`src/rtl/ifetch_pkg.sv`:
```
// ifetch_pkg: shared state encoding, default widths and FIFO entry type
// for the instruction fetch stage.
package ifetch_pkg;

  localparam int IMEM_ADDR_W = 8;
  localparam int INSTR_W     = 64;

  typedef enum logic [1:0] {
    IDLE  = 2'd0,
    FETCH = 2'd1,
    DRAIN = 2'd2
  } ifetch_state_t;

  // One buffered instruction together with the address it was read from.
  typedef struct packed {
    logic [IMEM_ADDR_W-1:0] pc;
    logic [INSTR_W-1:0]     instr;
  } ifetch_entry_t;

endpackage

```
`src/rtl/ifetch_fifo.sv`:
```
// ifetch_fifo: small synchronous FIFO with a combinational head.
// Push and pop in the same cycle are legal when full (the head leaves as the
// new word lands) and when empty (the word is pushed first, then popped).
module ifetch_fifo #(
  parameter int DEPTH = 2,
  parameter int WIDTH = 72,
  localparam int CNT_W = $clog2(DEPTH + 1)
) (
  input  logic             clk,
  input  logic             rst_n,
  input  logic             clear,
  input  logic             push,
  input  logic [WIDTH-1:0] wdata,
  input  logic             pop,
  output logic [WIDTH-1:0] rdata,
  output logic             full,
  output logic             empty,
  output logic [CNT_W-1:0] count
);

  localparam int PTR_W = (DEPTH > 1) ? $clog2(DEPTH) : 1;

  logic [WIDTH-1:0] mem_q [DEPTH];
  logic [PTR_W-1:0] wr_ptr_q, wr_ptr_d;
  logic [PTR_W-1:0] rd_ptr_q, rd_ptr_d;
  logic [CNT_W-1:0] count_q, count_d;
  logic             do_push;
  logic             do_pop;

  function automatic logic [PTR_W-1:0] ptr_inc(input logic [PTR_W-1:0] p);
    if (p == PTR_W'(DEPTH - 1)) return '0;
    return p + PTR_W'(1);
  endfunction

  assign full    = (count_q == CNT_W'(DEPTH));
  assign empty   = (count_q == '0);
  assign count   = count_q;
  assign rdata   = mem_q[rd_ptr_q];
  assign do_push = push && (!full || pop);
  assign do_pop  = pop && (!empty || push);

  // Pointer and occupancy next-state.
  always_comb begin
    wr_ptr_d = wr_ptr_q;
    rd_ptr_d = rd_ptr_q;
    count_d  = count_q;
    if (clear) begin
      wr_ptr_d = '0;
      rd_ptr_d = '0;
      count_d  = '0;
    end else begin
      if (do_push) wr_ptr_d = ptr_inc(wr_ptr_q);
      if (do_pop)  rd_ptr_d = ptr_inc(rd_ptr_q);
      if (do_push && !do_pop)      count_d = count_q + CNT_W'(1);
      else if (do_pop && !do_push) count_d = count_q - CNT_W'(1);
    end
  end

  // Pointer and occupancy registers.
  always_ff @(posedge clk or negedge rst_n) begin
    if (!rst_n) begin
      wr_ptr_q <= '0;
      rd_ptr_q <= '0;
      count_q  <= '0;
    end else begin
      wr_ptr_q <= wr_ptr_d;
      rd_ptr_q <= rd_ptr_d;
      count_q  <= count_d;
    end
  end

  // Storage needs no reset: a slot is only read after it has been written.
  always_ff @(posedge clk) begin
    if (do_push && !clear) mem_q[wr_ptr_q] <= wdata;
  end

endmodule

```
`src/rtl/instr_fetch.sv`:
```
// instr_fetch: reads a wrap-capable address range from the instruction SRAM
// and delivers {pc, instr} in order over valid/ready. A word arriving from
// the SRAM is handed straight to the decoder when the skid FIFO is empty,
// otherwise it is queued; credit accounting keeps issued-or-buffered words
// within FIFO_DEPTH so nothing is dropped under back-pressure.
// Build option: define IFETCH_PERF_EN to add the perf_stall_cycles output.
module instr_fetch #(
  parameter int ADDR_W     = ifetch_pkg::IMEM_ADDR_W,
  parameter int INSTR_W    = ifetch_pkg::INSTR_W,
  parameter int FIFO_DEPTH = 2
) (
  input  logic               clk,
  input  logic               rst_n,
  input  logic               start,
  input  logic [ADDR_W-1:0]  start_pc,
  input  logic [ADDR_W-1:0]  end_pc,
  input  logic               flush,
  output logic               mem_en,
  output logic [ADDR_W-1:0]  mem_addr,
  input  logic [INSTR_W-1:0] mem_rdata,
  output logic [INSTR_W-1:0] instr,
  output logic [ADDR_W-1:0]  instr_pc,
  output logic               instr_valid,
  input  logic               instr_ready,
  output logic               busy,
  output logic               done
`ifdef IFETCH_PERF_EN
  ,
  output logic [31:0]        perf_stall_cycles
`endif
);

  import ifetch_pkg::*;

  localparam int CNT_W  = $clog2(FIFO_DEPTH + 1);
  localparam int CRED_W = CNT_W + 1;
  localparam int ENT_W  = ADDR_W + INSTR_W;

  ifetch_state_t       state_q, state_d;
  logic [ADDR_W-1:0]   pc_q, pc_d;
  logic [ADDR_W-1:0]   end_q, end_d;
  logic                mem_en_q, mem_en_d;
  logic [ADDR_W-1:0]   mem_addr_q, mem_addr_d;
  logic                rd_vld_q, rd_vld_d;
  logic [ADDR_W-1:0]   rd_pc_q, rd_pc_d;
  logic                done_q, done_d;

  logic                fifo_push;
  logic                fifo_pop;
  logic [ENT_W-1:0]    fifo_wdata;
  logic [ENT_W-1:0]    fifo_rdata;
  logic                fifo_full;
  logic                fifo_empty;
  logic [CNT_W-1:0]    fifo_count;

  logic                xfer;
  logic                start_ok;
  logic [CRED_W-1:0]   credit;

  // A word is presented either from the FIFO head or straight off the SRAM.
  assign instr_valid = !fifo_empty || rd_vld_q;
  assign xfer        = instr_valid && instr_ready;
  assign start_ok    = start && !flush && (state_q == IDLE);

  // Arriving word is queued unless it goes straight to the decoder.
  assign fifo_push  = rd_vld_q && !(fifo_empty && instr_ready);
  assign fifo_pop   = !fifo_empty && instr_ready;
  assign fifo_wdata = {rd_pc_q, mem_rdata};

  // Words that will still be owed after this cycle: buffered + arriving now
  // + read issued this cycle, less the word the decoder takes now.
  assign credit = CRED_W'(fifo_count) + CRED_W'(rd_vld_q) + CRED_W'(mem_en_q)
                - CRED_W'(xfer);

  ifetch_fifo #(
    .DEPTH (FIFO_DEPTH),
    .WIDTH (ENT_W)
  ) u_fifo (
    .clk   (clk),
    .rst_n (rst_n),
    .clear (flush),
    .push  (fifo_push),
    .wdata (fifo_wdata),
    .pop   (fifo_pop),
    .rdata (fifo_rdata),
    .full  (fifo_full),
    .empty (fifo_empty),
    .count (fifo_count)
  );

  // Output mux: FIFO head has priority since it is older than any arrival.
  always_comb begin
    instr    = '0;
    instr_pc = '0;
    if (!fifo_empty) begin
      {instr_pc, instr} = fifo_rdata;
    end else if (rd_vld_q) begin
      instr_pc = rd_pc_q;
      instr    = mem_rdata;
    end
  end

  // FSM next-state, read issue and done generation.
  always_comb begin
    state_d    = state_q;
    pc_d       = pc_q;
    end_d      = end_q;
    mem_en_d   = 1'b0;
    mem_addr_d = mem_addr_q;
    rd_vld_d   = mem_en_q;
    rd_pc_d    = mem_addr_q;
    done_d     = 1'b0;
    if (flush) begin
      // The read issued now would land next cycle; drop it on arrival.
      state_d  = IDLE;
      rd_vld_d = 1'b0;
    end else begin
      unique case (state_q)
        IDLE: begin
          if (start_ok) begin
            state_d    = FETCH;
            mem_en_d   = 1'b1;
            mem_addr_d = start_pc;
            pc_d       = start_pc + ADDR_W'(1);
            end_d      = end_pc;
          end
        end
        FETCH: begin
          if (mem_en_q && (mem_addr_q == end_q)) begin
            state_d = DRAIN;
          end else if ((credit < CRED_W'(FIFO_DEPTH)) && !fifo_full) begin
            mem_en_d   = 1'b1;
            mem_addr_d = pc_q;
            pc_d       = pc_q + ADDR_W'(1);
          end
        end
        DRAIN: begin
          if (credit == '0) begin
            state_d = IDLE;
            done_d  = 1'b1;
          end
        end
        default: state_d = IDLE;
      endcase
    end
  end

  // State, address and read-tracking registers.
  always_ff @(posedge clk or negedge rst_n) begin
    if (!rst_n) begin
      state_q    <= IDLE;
      pc_q       <= '0;
      end_q      <= '0;
      mem_en_q   <= 1'b0;
      mem_addr_q <= '0;
      rd_vld_q   <= 1'b0;
      rd_pc_q    <= '0;
      done_q     <= 1'b0;
    end else begin
      state_q    <= state_d;
      pc_q       <= pc_d;
      end_q      <= end_d;
      mem_en_q   <= mem_en_d;
      mem_addr_q <= mem_addr_d;
      rd_vld_q   <= rd_vld_d;
      rd_pc_q    <= rd_pc_d;
      done_q     <= done_d;
    end
  end

  assign mem_en   = mem_en_q;
  assign mem_addr = mem_addr_q;
  assign busy     = (state_q != IDLE);
  assign done     = done_q;

`ifdef IFETCH_PERF_EN
  logic [31:0] perf_q, perf_d;

  // Stall counter: cleared by an accepted start, saturating.
  always_comb begin
    perf_d = perf_q;
    if (start_ok) begin
      perf_d = '0;
    end else if (busy && instr_valid && !instr_ready && (perf_q != '1)) begin
      perf_d = perf_q + 32'd1;
    end
  end

  // Stall counter register.
  always_ff @(posedge clk or negedge rst_n) begin
    if (!rst_n) perf_q <= '0;
    else        perf_q <= perf_d;
  end

  assign perf_stall_cycles = perf_q;
`endif

endmodule

```
`config.mk`:
```
export PLATFORM = ihp-sg13g2
export DESIGN_NAME = instr_fetch
export DESIGN_NICKNAME = d
export VERILOG_FILES = /design/src/rtl/ifetch_pkg.sv /design/src/rtl/ifetch_fifo.sv /design/src/rtl/instr_fetch.sv
export SDC_FILE = /design/constraint.sdc
export NUM_CORES = 1
export LEC_CHECK = 0
export BUFFER_PORTS_ARGS = -buffer_cell sg13g2_buf_2
export CAP_MARGIN = 20
export CORE_ASPECT_RATIO = 0.9
export CORE_MARGIN = 20
export CORE_UTILIZATION = 52
export CTS_BUF_LIST = sg13g2_buf_4
export DETAILED_ROUTE_END_ITERATION = 8
export PLACE_DENSITY = 0.79
export SLEW_MARGIN = 20
export SYNTH_ARGS = -nofsm -noshare
export SYNTH_HDL_FRONTEND = slang
export SYNTH_SLANG_ARGS = --single-unit
```
`constraint.sdc`:
```
create_clock -name clk -period 1.2 [get_ports clk]
set_input_delay 0.24 -clock clk [delete_from_list [all_inputs] [get_ports clk]]
set_output_delay 0.24 -clock clk [all_outputs]
set_load 0.1 [all_outputs]
```
# --- Word level (Yosys, flattened, before mapping) ---
# Memory sizes are Yosys's and may differ from the RTL's.
# Index checks and enable logic that the tools add are counted.
totals:
  ff_bits: 41
  ram_bits: 144
  in_bits: 85
  out_inout_bits: 84
  word_cells: 111
  mem_count: 1
op_classes:
  n_addsub: 9
  order_cmp: 1
  eq_ne: 10
  mux: 45
  bitwise_logic: 1
  n_reduce_logical: 33
memory_table:
  columns: ["memory", "depth", "width", "read_ports", "rd_ports_with_merged_regs", "write_ports", "line_no", "source"]
  rows:
  - ["u_fifo.mem_q", 2, 72, 1, 0, 1, "ifetch_fifo.sv:23", "logic [WIDTH-1:0] mem_q [DEPTH];"]
ops:
  columns: ["cell", "count"]
  rows:
  - ["$mux W64", 2]
  - ["$mux W8", 8]
  - ["$pmux W8 S2", 2]
  - ["$mux W1", 24]
  - ["$add A8 B1 Y8 const B", 2]
  - ["$mux W2", 7]
  - ["$logic_and A1 B1 Y1", 13]
  - ["$ne A3 B3 Y1 const B", 3]
  - ["$eq A8 B8 Y1", 1]
  - ["$reduce_bool A2 Y1", 4]
  - ["$logic_not A1 Y1", 6]
  - ["$ne A2 B2 Y1 const B", 3]
  - ["$pmux W2 S3", 1]
  - ["$reduce_and A3 Y1", 2]
  - ["$reduce_and A5 Y1", 1]
  - ["$eq A2 B2 Y1 const B", 2]
  - ["$logic_not A2 Y1", 2]
  - ["$add A2 B1 Y3", 1]
  - ["$add A3 B1 Y3", 1]
  - ["$logic_not A3 Y1", 1]
  - ["$logic_or A1 B1 Y1", 3]
  - ["$lt A3 B2 Y1 const B", 1]
  - ["$reduce_bool A3 Y1", 1]
  - ["$sub A3 B1 Y3", 1]
  - ["other kinds (6)", 7]

# --- Longest topological paths before layout ---
# Gate-level depths: netlist of run 1.
logic_depth:
  word_depth: 11
  ltp_mapped: 10
  depth_no_buf: 6

# --- By module ---
# A second synthesis of run 1 with hierarchy kept.
unflattened:
  cells_unflattened: 783
  hier_area_um2: 16970.7
modules_own_cells:
  columns: ["mod", "instances", "cells_each", "area_each_um2", "seq_area_each_um2"]
  rows:
  - ["ifetch_fifo", 1, 418, 12096.6, 7250.3]
  - ["instr_fetch", 1, 365, 4874.1, 1812.6]

# --- Worst setup path after synthesis of run 1 ---
# Ideal clock, no wire load.
synth_path:
  path_type: "register -> output"
  startpoint: "register u_fifo.count_q[1], in the netlist u_fifo.count[1]"
  endpoint: "output port instr[21]"
  arrival_ns: 1.456
  t_required_ns: 0.960
  path_slack_ns: -0.496
  path_stages_with_launch: 7
  path_buffers: 4
  path_cell_list: "dfrbpq_1 buf_4 nor2_1 buf_1 buf_2 buf_1 o21ai_1"
synth_via:
  elab_chain_cells: 2
synth_lines:
  columns: ["item", "line_no", "source"]
  rows:
  - ["start: declaration", "ifetch_fifo.sv:26", "logic [CNT_W-1:0] count_q, count_d;"]
  - ["start signal: assignment", "ifetch_fifo.sv:68", "count_q <= count_d;"]
  - ["$logic_not A2 Y1", "ifetch_fifo.sv:36", "assign empty = (count_q == '0);"]
  - ["$mux W64", "instr_fetch.sv:95", "if (!fifo_empty) begin"]
  - ["end: declaration", "instr_fetch.sv:21", "output logic [INSTR_W-1:0] instr,"]
# No other way between the ends.

# --- Final worst setup path of run 1 ---
layout_path:
  startpoint: "register u_fifo.count_q[0], in the netlist u_fifo.count[0]"
  endpoint: "output port instr[21]"
# Same word-level chain as after synthesis.

==> results of run 1 <==
per-stage QoR:
stage                     utilization  instances  TNS, ps
after floorplan                     -        991   -23720
after global placement          0.759       1277   -16170
after detailed placement        0.759       1277   -19660
after CTS                       0.844       1365   -33080
after global routing            0.891       1406   -54870
final                           0.891       1406   -36010
metal layers:
metal | up-vias | routed length [µm]
Metal1 | 4120 | -
Metal4 | 10 | 4490
Metal5 | - | 86
Metal2 | 4448 | 28200
Metal3 | 591 | 18400
registers in the layout (all words and copies together), names as in the netlist:
| register | cells |
|---|---|
| u_fifo.count | 2 |
| mem_en | 1 |
| mem_addr | 8 |
| u_fifo.mem_q | 144 |
| pc_q | 8 |
| end_q | 8 |
| rd_vld_q | 1 |
| rd_pc_q | 8 |
| done | 1 |
| u_fifo.rd_ptr_q | 1 |
| state_q | 2 |
| u_fifo.wr_ptr_q | 1 |
layout make-up:
| class | count | area [µm²] |
|---|---|---|
| Multi-Input combinational cell | 583 | 7320 |
| Fill cell | 698 | 3430 |
| Inverter | 7 | 52.6 |
| Clock inverter | 8 | 43.5 |
| Sequential cell | 185 | 9090 |
| Timing Repair Buffer | 430 | 9760 |
| Clock buffer | 49 | 711 |
| Tie cell | 144 | 1050 |
worst max-delay path, cell delays in order (launching register included):
cell and delay, ps:
dfrbpq_2 200, nor2_2 110, buf_8 130, buf_16 90, buf_16 70, nand3_1 120
o21ai_1 170, buf_16 160
logic make-up (layout without fill, tap and decap cells):
family,Yosys count,in the layout,synth area share
XOR/XNOR,15,15,0.0129
AND/OR/NAND/NOR,213,213,0.116
flip-flops,185,185,0.538
other,1,144,0.000431
multiplexers,171,171,0.184
AO/OA/AOI/OAI,184,184,0.103
buffers and inverters,79,494,0.0461
where the power goes:
group	internal (mW)	switching [mW]
clock network	1.52	1.67
registers	9.91	0.559
logic	2.36	2.28
path summary, 6_finish.rpt:
path                                        to  cells after the start            start  slack [ps]
min in group asynchronous             end_q[3]                      1            rst_n          70
hold / removal             u_fifo.mem_q[0][11]                      2    mem_rdata[11]          30
setup / recovery                     instr[21]                      7  u_fifo.count[0]        -510
setup reg to reg                       pc_q[1]                     10         rd_vld_q        -280
hold reg to reg                     rd_pc_q[3]                      1      mem_addr[3]         310
max in group asynchronous           rd_pc_q[7]                      3            rst_n         720
layout by cell type, fill, tap and decap left out, types with 36 or more instances in the layout:
cell / Yosys / final
a21oi_1: 79 / 50
a21oi_2: 8 / 37
buf_1: 44 / 89
buf_16: 0 / 137
buf_2: 6 / 116
buf_4: 17 / 56
buf_8: 5 / 58
dfrbpq_1: 185 / 170
mux2_1: 171 / 170
nand3_1: 80 / 80
nor2b_1: 76 / 41
nor2b_2: 1 / 36
o21ai_1: 89 / 89
tiehi: 1 / 144
what timing repair did:
item	CTS	global route
setup buffers	31	23
endpoints found under the setup margin	227	248
cloned	0	0
pin swaps	87	59
endpoints found under the hold margin	0	25
hold buffers	0	23
gates resized for setup	160	116
==> key figures, run 1 <==
Clock network
  – CTS buffer count: slightly below 50
  – # H-tree levels: 5
  – CTS clock-pin slew for the worst setup and hold paths: about 60 ps
  – Root Buffer Master: buf_4
  – Sink Count: approximately 190
  – CTS tree: done
  – Max clock buf depth: 3
  – Clk Latency, worst-skew pair: 420 ps

Timing
  – Final worst setup slack: -507 ps
  – Final Hold Fails: 0
  – # setup viols final: ~210
  – Min Hold Slack: approximately 31 ps
  – Clock skew after layout: between 15 and 20 ps
  – Max Slew Vio Count: 0
  – Slew @ Worst Pin: around 310 ps
  – Post-route clock period utilization: 1.42
  – Max-fanout violation count: 1
  – Crit path time final: 1710 ps
  – RSZ-0062 raised after global routing: true
  – Maximum clock rate: slightly below 600 MHz
  – Slew headroom: 0.876

Critical path
  – CP Capture Type: output pin
  – CP Data Required Time: 960 ps
  – Launching element type of the critical path: register
  – WS Path Type: reg -> out
  – Critical path arrival: 1470 ps
  – Max Fanout on Critical Path: 7

Synthesis
  – Post-synth top area share: 0.538
  – Largest cells by area after synthesis: dfrbpq_1, mux2_1, o21ai_1
  – Cell taking the most area after synthesis: dfrbpq_1
  – Mapped Area: between 15000 and 20000 µm²
  – Seq/Total Area, Yosys: 0.538
  – Yosys warns: 1
  – Top_reg_cell synth: dfrbpq_1
  – Synth cell count leaders: dfrbpq_1, mux2_1, o21ai_1
  – Flop and latch count out of synthesis: between 150 and 200
  – Avg Cell Area, Syn: between 15 and 20 µm²
  – Synthesized instance count: between 800 and 900
  – Synth cell types: 32
  – Most frequent cell after synthesis: dfrbpq_1

Power
  – Lkg Pwr: 631 nW
  – Maximum VDD drop: 9.55 mV
  – PwrDens: ~650 nW/µm²
  – Pwr Total: 18.3 mW

Detailed routing
  – WL final: about 51 mm
  – Overall via count from detail_route: between 9000 and 10000
  – Post-route DRC: 0
  – Antenna viol nets, final: 0
  – Routed WL per cell: roughly 36 µm
  – Via density: around 6.5
  – DR pass1 iterations: 5
  – Initial DRC count: around 730

Run
  – # Max-Cap Violations: 0

Finish
  – Share of layout cells above drive strength 1: 0.332
  – Area grow syn2layout: 66.4%
  – # diodes: 0
  – Post-layout net count: around 1500
  – Final Instance Area: 28000 µm²

Die
  – Die Y: 211 µm
  – Die Span X: between 200 and 250 µm
  – Site row count: 44
  – Io pins: between 150 and 200
  – DIE AREA: slightly below 50000 µm²
  – Tap Cells: 0
  – Core area: between 30000 and 40000 µm²
  – Initial cell density of the core: 0.536

Status
  – Status: complete, but fails checks
  – Failing checks: fanout limit, setup timing

Global routing
  – Metal3 Usage GRT: 0.163
  – Routing usage on Metal4: 0.00375
  – First-pass GRT wire length: 64.7 mm
  – Vias in the first global route: ~8600
  – Total congestion overflow: 0
  – Initial antenna violation count: 0
  – Metal2 Usage GRT: 0.315
  – All-Layer GR Usage: 0.117
  – Largest net degree at the start of global routing: 17
  – Busiest grt layer: Metal2

Hold path
  – HP Class: in -> reg

Placement
  – Placement Setup Slack: -177 ps
  – Gpl congestion: between 0.5 and 0.6
  – Port Buf Inserts: about 170
  – DP HPWL: between 20 and 30 mm
  – Dpl cell area: 23900 µm²
Power figures use the tool's default switching activity.
==> run 2, diff against run 1 <==
ABC_AREA = 0   (was unset)
CAP_MARGIN = unset   (was 20)
REMOVE_ABC_BUFFERS = 1   (was unset)
==> run 2 against run 1 <==
The flow still finishes with violations (fanout limit, setup timing). Clock skew down 4.5 ps. Clock power barely moved. Total power decreased by 1.1%. Largest power group unchanged. Wire length down 1.1%. Clock-buffer cell count did not move. Sequential cell count is the same. Via count fell by 2.7%. Sequential share of layout area grew 1.2 points. Worst hold slack better by 3.7 ps. Highest routed layer unchanged. Critical path type unchanged.
==> key figures, run 2 (same netlist as run 1, synthesis figures left out) <==
Detailed routing
  – Via density: 6.49 (was 6.52)
  – Metal4 wire len: 3.63 mm (was 4.49 mm)
  – Overall via count from detail_route: 8926 (was 9169)
  – DR pass1 iterations: 4 (was 5)
  – DRT Metal2 WL: 27.2 mm (was 28.2 mm)
  – Metal3 WL post-DR: 19.6 mm (was 18.4 mm)
  – Post-route DRC: 0 (unchanged)
  – WL final: 50.6 mm (was 51.2 mm)
  – Antenna viol nets, final: 0 (unchanged)
  – Routed WL per cell: 36.8 µm (was 36.4 µm)
  – Initial DRC count: 868 (was 726)

Placement
  – Port Buf Inserts: 168 (unchanged)
  – Dpl cell area: 23700 µm² (was 23900 µm²)
  – DP HPWL: 28.7 mm (was 28.4 mm)
  – Placement Setup Slack: -323 ps (was -177 ps)
  – Placed cells: 1268 (was 1277)
  – Gpl congestion: 0.525 (was 0.526)

Finish
  – Max FFs per register: 144 (unchanged)
  – Final Instance Area: 27000 µm² (was 28000 µm²)
  – Area grow syn2layout: 60.4% (was 66.4%)
  – Most frequent cells in the layout: dfrbpq_1, mux2_1, tiehi (was mux2_1, dfrbpq_1, tiehi)
  – Largest Register: u_fifo.mem_q (unchanged)
  – Final core occ: 0.859 (was 0.891)
  – Share of layout cells above drive strength 1: 0.329 (was 0.332)
  – # diodes: 0 (unchanged)
  – Leading cell type in the layout, fill and taps excluded: dfrbpq_1
  – Final instance count without filler cells: 1375 (was 1406)
  – Post-layout net count: 1455 (was 1485)

Timing
  – Max-fanout violation count: 1 (unchanged)
  – Post-route clock period utilization: 1.47 (was 1.42)
  – Clock skew after layout: 15.3 ps (was 19.8 ps)
  – Final Hold Fails: 0 (unchanged)
  – Slew @ Worst Pin: 314 ps (was 310 ps)
  – RSZ-0062 raised after global routing: true (unchanged)
  – Final worst setup slack: -564 ps (was -507 ps)
  – Crit path time final: 1760 ps (was 1710 ps)
  – # setup viols final: 241 (was 209)
  – Max Slew Vio Count: 0 (unchanged)
  – Slew headroom: 0.875 (was 0.876)
  – Maximum clock rate: 567 MHz (was 586 MHz)

Die
  – Site row count: 44 (unchanged)
  – Tap Cells: 0 (unchanged)
  – Core area: 31500 µm² (unchanged)
  – Initial cell density of the core: 0.536 (unchanged)
  – Die Y: 211 µm (unchanged)
  – DIE AREA: 48400 µm² (unchanged)
  – Io pins: 169 (unchanged)
  – Die Span X: 230 µm (unchanged)

Critical path
  – FF-to-FF Start: u_fifo.count[1] (was rd_vld_q)
  – R2R depth: 10 (unchanged)
  – CP Cell Sequence: buf_16 -> buf_16 -> buf_16 -> nor2b_1 -> a21oi_1 -> o21ai_1 -> buf_16 (was nor2_2 -> buf_8 -> buf_16 -> buf_16 -> nand3_1 -> o21ai_1 -> buf_16)
  – WP buf/inv: 4 (unchanged)
  – Worst reg-to-reg setup slack: -200 ps (was -280 ps)
  – R2R Path End: u_fifo.mem_q[0][32] (was pc_q[1])
  – CP max stage delay: 280 ps (was 200 ps)
  – Max Fanout on Critical Path: 8 (was 7)
  – CP dominant cell by count: buf_16 (unchanged)
  – CP delay by family, top: buffers and inverters (unchanged)
  – CP Capture Type: output pin (unchanged)
  – Critical path arrival: 1520 ps (was 1470 ps)
  – CP Data Required Time: 960 ps (about the same)
  – CP max-delay cell: o21ai_1 (was dfrbpq_2)
  – WS Path Type: reg -> out (unchanged)
  – Launching element type of the critical path: register (unchanged)

Hold path
  – HP Class: in -> reg (unchanged)
  – Worst hold path depth: 2 (unchanged)
  – Hold path startpoint: end_pc[5] (was mem_rdata[11])
  – Sink of the worst hold path: end_q[5] (was u_fifo.mem_q[0][11])

Status
  – Status: complete, but fails checks (unchanged)
  – Failing checks: fanout limit, setup timing (unchanged)

Clock network
  – CTS buffer count: 49 (unchanged)
  – CTS tree: done (unchanged)
  – CTS clock-pin slew for the worst setup and hold paths: 50 ps (was 60 ps)
  – # H-tree levels: 5 (unchanged)
  – Sink Count: 185 (unchanged)
  – Max clock buf depth: 3 (unchanged)
  – Root Buffer Master: buf_4 (unchanged)
  – Clk Latency, worst-skew pair: 410 ps (was 420 ps)

Power
  – Net Switching: 4.44 mW (was 4.52 mW)
  – Pwr Total: 18.1 mW (was 18.3 mW)
  – Internal power: 13.7 mW (was 13.8 mW)
  – Switching part of the total: 0.245 (was 0.247)
  – Share of power burned in registers: 0.576 (was 0.572)
  – PwrDens: 670 nW/µm² (was 653 nW/µm²)
  – Clock power frac: 0.176 (was 0.174)
  – Combinational Power Share: 0.248 (was 0.254)
  – Maximum VDD drop: 8.79 mV (was 9.55 mV)
  – Lkg Pwr: 658 nW (was 631 nW)

Run
  – # Max-Cap Violations: 0 (unchanged)

Global routing
  – Total congestion overflow: 0 (unchanged)
  – First-pass GRT wire length: 62.8 mm (was 64.7 mm)
  – Initial antenna violation count: 0 (unchanged)
  – All-Layer GR Usage: 0.112 (was 0.117)
  – Largest net degree at the start of global routing: 17 (unchanged)
  – Vias in the first global route: 8452 (was 8571)
==> run 2: layout make-up <==
type	count	area [µm²]
tie cells	144	1050
clock inverters	7	38.1
inverters	7	52.6
clock buffers	49	711
fillers	801	4430
repair buffers	400	8810
multi-input cells	583	7300
flip-flops and latches	185	9080
==> run 2: stage by stage <==
step / TNS (ps) / hold slack (ps)
detailed placement: -19580 / 288
global placement: -10800 / 287
finish: -56610 / 35.1
CTS: -34160 / 12.7
global route: -74300 / -4.29
floorplan: -828790 / 272
==> run 2: routing by layer <==
| layer | vias up | part of all wire | GRT usage |
|---|---|---|---|
| Metal1 | 4055 | - | - |
| Metal2 | 4334 | 0.54 | 0.291 |
| Metal3 | 527 | 0.39 | 0.166 |
| Metal4 | 10 | 0.072 | 0.00571 |
| Metal5 | - | 0.0013 | 0 |
==> run 2: worst max path at each step <==
stage / startpoint / to / slack, ps / cells past startpoint
finish: u_fifo.rd_ptr_q / instr[8] / -560 / 7
global route: u_fifo.count[1] / instr[54] / -650 / 8
CTS: u_fifo.count[1] / instr[6] / -480 / 7
detailed placement: u_fifo.count[1] / instr[54] / -320 / 8
global placement: u_fifo.count[1] / instr[8] / -120 / 6
floorplan: rd_vld_q / u_fifo.mem_q[0][0] / -3810 / 3
==> run 2: repair_timing <==
item,in CTS,in global routing
endpoints found under the setup margin,170,243
hold endpoints to repair,0,8
setup buffers,23,28
pin swaps,39,64
resized for setup,120,148
hold buffers,0,7
gates cloned,0,0
==> run 2: power by group through the flow <==
stage          Clock, mW  Sequential (mW)  Combinational [mW]
6_report            3.18             10.4                4.50
5_1_grt             3.41             10.5                4.71
4_1_cts             3.03             10.3                3.91
3_5_place_dp           0             10.4                3.74
3_3_place_gp           0             10.4                3.64
2_1_floorplan          0             10.6                2.13
==> run 3, diff against run 2 <==
RECOVER_POWER = 100   (was unset)
==> run 3 against run 2 <==
The flow still finishes with violations (fanout limit, setup timing). Total power shrank 0.13%. Highest routed layer unchanged. Wire length is essentially flat. Clock-buffer cell count unchanged. Core utilization shrank 0.069 points. Largest cell class unchanged. Non-clock buffer count unchanged. Worst hold slack about the same. Critical path depth unchanged.
==> key figures, run 3 (same netlist as run 1, synthesis figures left out) <==
Critical path
  – Worst reg-to-reg setup slack: -210 ps (was -200 ps)
  – CP Data Required Time: 960 ps (about the same)
  – CP Capture Type: output pin (unchanged)
  – R2R Path End: u_fifo.mem_q[0][37] (was u_fifo.mem_q[0][32])
  – Critical path arrival: 1520 ps (about the same)
  – Launching element type of the critical path: register (unchanged)
  – FF-to-FF Start: u_fifo.count[1] (unchanged)
  – WS Path Type: reg -> out (unchanged)
  – R2R depth: 10 (unchanged)
  – Max Fanout on Critical Path: 8 (unchanged)

Finish
  – Leading cell type in the layout, fill and taps excluded: dfrbpq_1 (unchanged)
  – Share of layout cells above drive strength 1: 0.322 (was 0.329)
  – # diodes: 0 (unchanged)
  – Register Area: 9070 µm² (was 9080 µm²)
  – Largest Register: u_fifo.mem_q (unchanged)
  – Post-layout net count: 1455 (unchanged)
  – Most frequent cells in the layout: dfrbpq_1, mux2_1, tiehi (unchanged)
  – Area of the multi-input gates: 7300 µm² (unchanged)
  – Final Instance Area: 27000 µm² (about the same)
  – Final instance count without filler cells: 1375 (unchanged)
  – Fillers: 805 (was 801)
  – Area grow syn2layout: 60.3% (was 60.4%)
  – Max FFs per register: 144 (unchanged)

Hold path
  – Sink of the worst hold path: end_q[5] (unchanged)
  – Hold path startpoint: end_pc[5] (unchanged)
  – Worst hold path depth: 2 (unchanged)
  – HP Class: in -> reg (unchanged)

Detailed routing
  – Post-route DRC: 0 (unchanged)
  – Antenna viol nets, final: 0 (unchanged)
  – WL final: 50.6 mm (about the same)
  – Routed WL per cell: 36.8 µm (about the same)
  – Overall via count from detail_route: 8926 (unchanged)
  – Via density: 6.49 (unchanged)
  – DR pass1 iterations: 4 (unchanged)
  – Initial DRC count: 845 (was 868)

Placement
  – DP HPWL: 28.7 mm (unchanged)
  – Placed cells: 1268 (unchanged)
  – Port Buf Inserts: 168 (unchanged)
  – Gpl congestion: 0.525 (unchanged)
  – Dpl cell area: 23700 µm² (unchanged)

Global routing
  – Vias in the first global route: 8452 (unchanged)
  – First-pass GRT wire length: 62.8 mm (unchanged)
  – All-Layer GR Usage: 0.112 (unchanged)
  – Largest net degree at the start of global routing: 17 (unchanged)
  – Initial antenna violation count: 0 (unchanged)
  – Total congestion overflow: 0 (unchanged)

Power
  – Maximum VDD drop: 8.83 mV (was 8.79 mV)
  – PwrDens: 670 nW/µm² (about the same)
  – Switching part of the total: 0.245 (about the same)
  – Pwr Total: 18.1 mW (about the same)
  – Lkg Pwr: 658 nW (about the same)
  – Net Switching: 4.43 mW (was 4.44 mW)
  – Internal power: 13.7 mW (about the same)
  – Combinational Power Share: 0.248 (about the same)
  – Clock power frac: 0.176 (about the same)
  – Share of power burned in registers: 0.576 (about the same)

Timing
  – Post-route clock period utilization: 1.47 (about the same)
  – Maximum clock rate: 567 MHz (about the same)
  – Setup TNS: -56670 ps (was -56610 ps)
  – Max Slew Vio Count: 0 (unchanged)
  – Final Hold Fails: 0 (unchanged)
  – Crit path time final: 1760 ps (about the same)
  – Min Hold Slack: 35.6 ps (was 35.1 ps)
  – # setup viols final: 241 (unchanged)
  – Final worst setup slack: -562 ps (was -564 ps)
  – Max-fanout violation count: 1 (unchanged)
  – Slew @ Worst Pin: 310 ps (was 314 ps)
  – Slew headroom: 0.876 (was 0.875)
  – RSZ-0062 raised after global routing: true (unchanged)
  – Clock skew after layout: 15.3 ps (about the same)

Status
  – Status: complete, but fails checks (unchanged)
  – Failing checks: fanout limit, setup timing (unchanged)

Die
  – Io pins: 169 (unchanged)
  – Core area: 31500 µm² (unchanged)
  – Die Span X: 230 µm (unchanged)
  – Initial cell density of the core: 0.536 (unchanged)
  – Site row count: 44 (unchanged)
  – Tap Cells: 0 (unchanged)
  – Die Y: 211 µm (unchanged)
  – DIE AREA: 48400 µm² (unchanged)

Clock network
  – # H-tree levels: 5 (unchanged)
  – CTS clock-pin slew for the worst setup and hold paths: 50 ps (about the same)
  – Clk Latency, worst-skew pair: 410 ps (about the same)
  – Max clock buf depth: 3 (unchanged)
  – Sink Count: 185 (unchanged)
  – CTS buffer count: 49 (unchanged)
  – CTS tree: done (unchanged)
  – Root Buffer Master: buf_4 (unchanged)

Run
  – # Max-Cap Violations: 0 (unchanged)
[run 3: changes by cell type in the layout (fill, tap and decap cells not counted)]
cell / before / now
buf_1: 79 / 85
buf_2: 119 / 114
buf_4: 61 / 60
dfrbpq_1: 176 / 179
dfrbpq_2: 9 / 6
[run 3: final cells by class]
| class | count | area share |
|---|---|---|
| repair buffers | 400 | 0.325 |
| tie cells | 144 | 0.0387 |
| clock buffers | 49 | 0.0263 |
| clock inverters | 7 | 0.00141 |
| inverters | 7 | 0.00195 |
| multi-input cells | 583 | 0.270 |
| flip-flops and latches | 185 | 0.336 |
[run 3: timing repair]
action	4_1_cts	5_1_grt
pin swaps	39	64
gates resized for setup	120	148
hold buffers	0	7
setup buffers	23	28
cloned	0	0
setup endpoints to repair	170	243
hold endpoints to repair	0	8
[run 3: power by group through the flow]
stage	sequential (mW)	combinational (mW)	clock, mW
after floorplan	10.6	2.13	0
after global placement	10.4	3.64	0
after detailed placement	10.4	3.74	0
after CTS	10.3	3.91	3.03
after global routing	10.5	4.70	3.41
final	10.4	4.49	3.18
[run 3: worst max-delay path, stage by stage, from the launching register on]
cell and delay (ps):
dfrbpq_2 240, buf_16 110, buf_16 80, buf_16 80, nor2b_1 80, a21oi_1 70, o21ai_1 280, buf_16 170
[run 3: routing by layer]
layer	track usage	routed length (µm)	vias up
Metal3	0.166	19600	529
Metal5	0	90	-
Metal4	0.00571	3720	15
Metal2	0.291	27200	4324
Metal1	-	-	4058
[run 3: how the worst max path moves through the flow]
stage,from,end,slack (ps)
finish,u_fifo.rd_ptr_q,instr[8],-560
global route,u_fifo.count[1],instr[54],-650
CTS,u_fifo.count[1],instr[6],-480
detailed placement,u_fifo.count[1],instr[54],-320
global placement,u_fifo.count[1],instr[8],-120
floorplan,rd_vld_q,u_fifo.mem_q[0][0],-3810
[run 3: through the flow]
step                       util  worst slack (ps)
after floorplan               -             -3810
after global placement    0.752              -118
after detailed placement  0.752              -323
after CTS                 0.807              -478
after global routing      0.859              -652
final                     0.859              -562
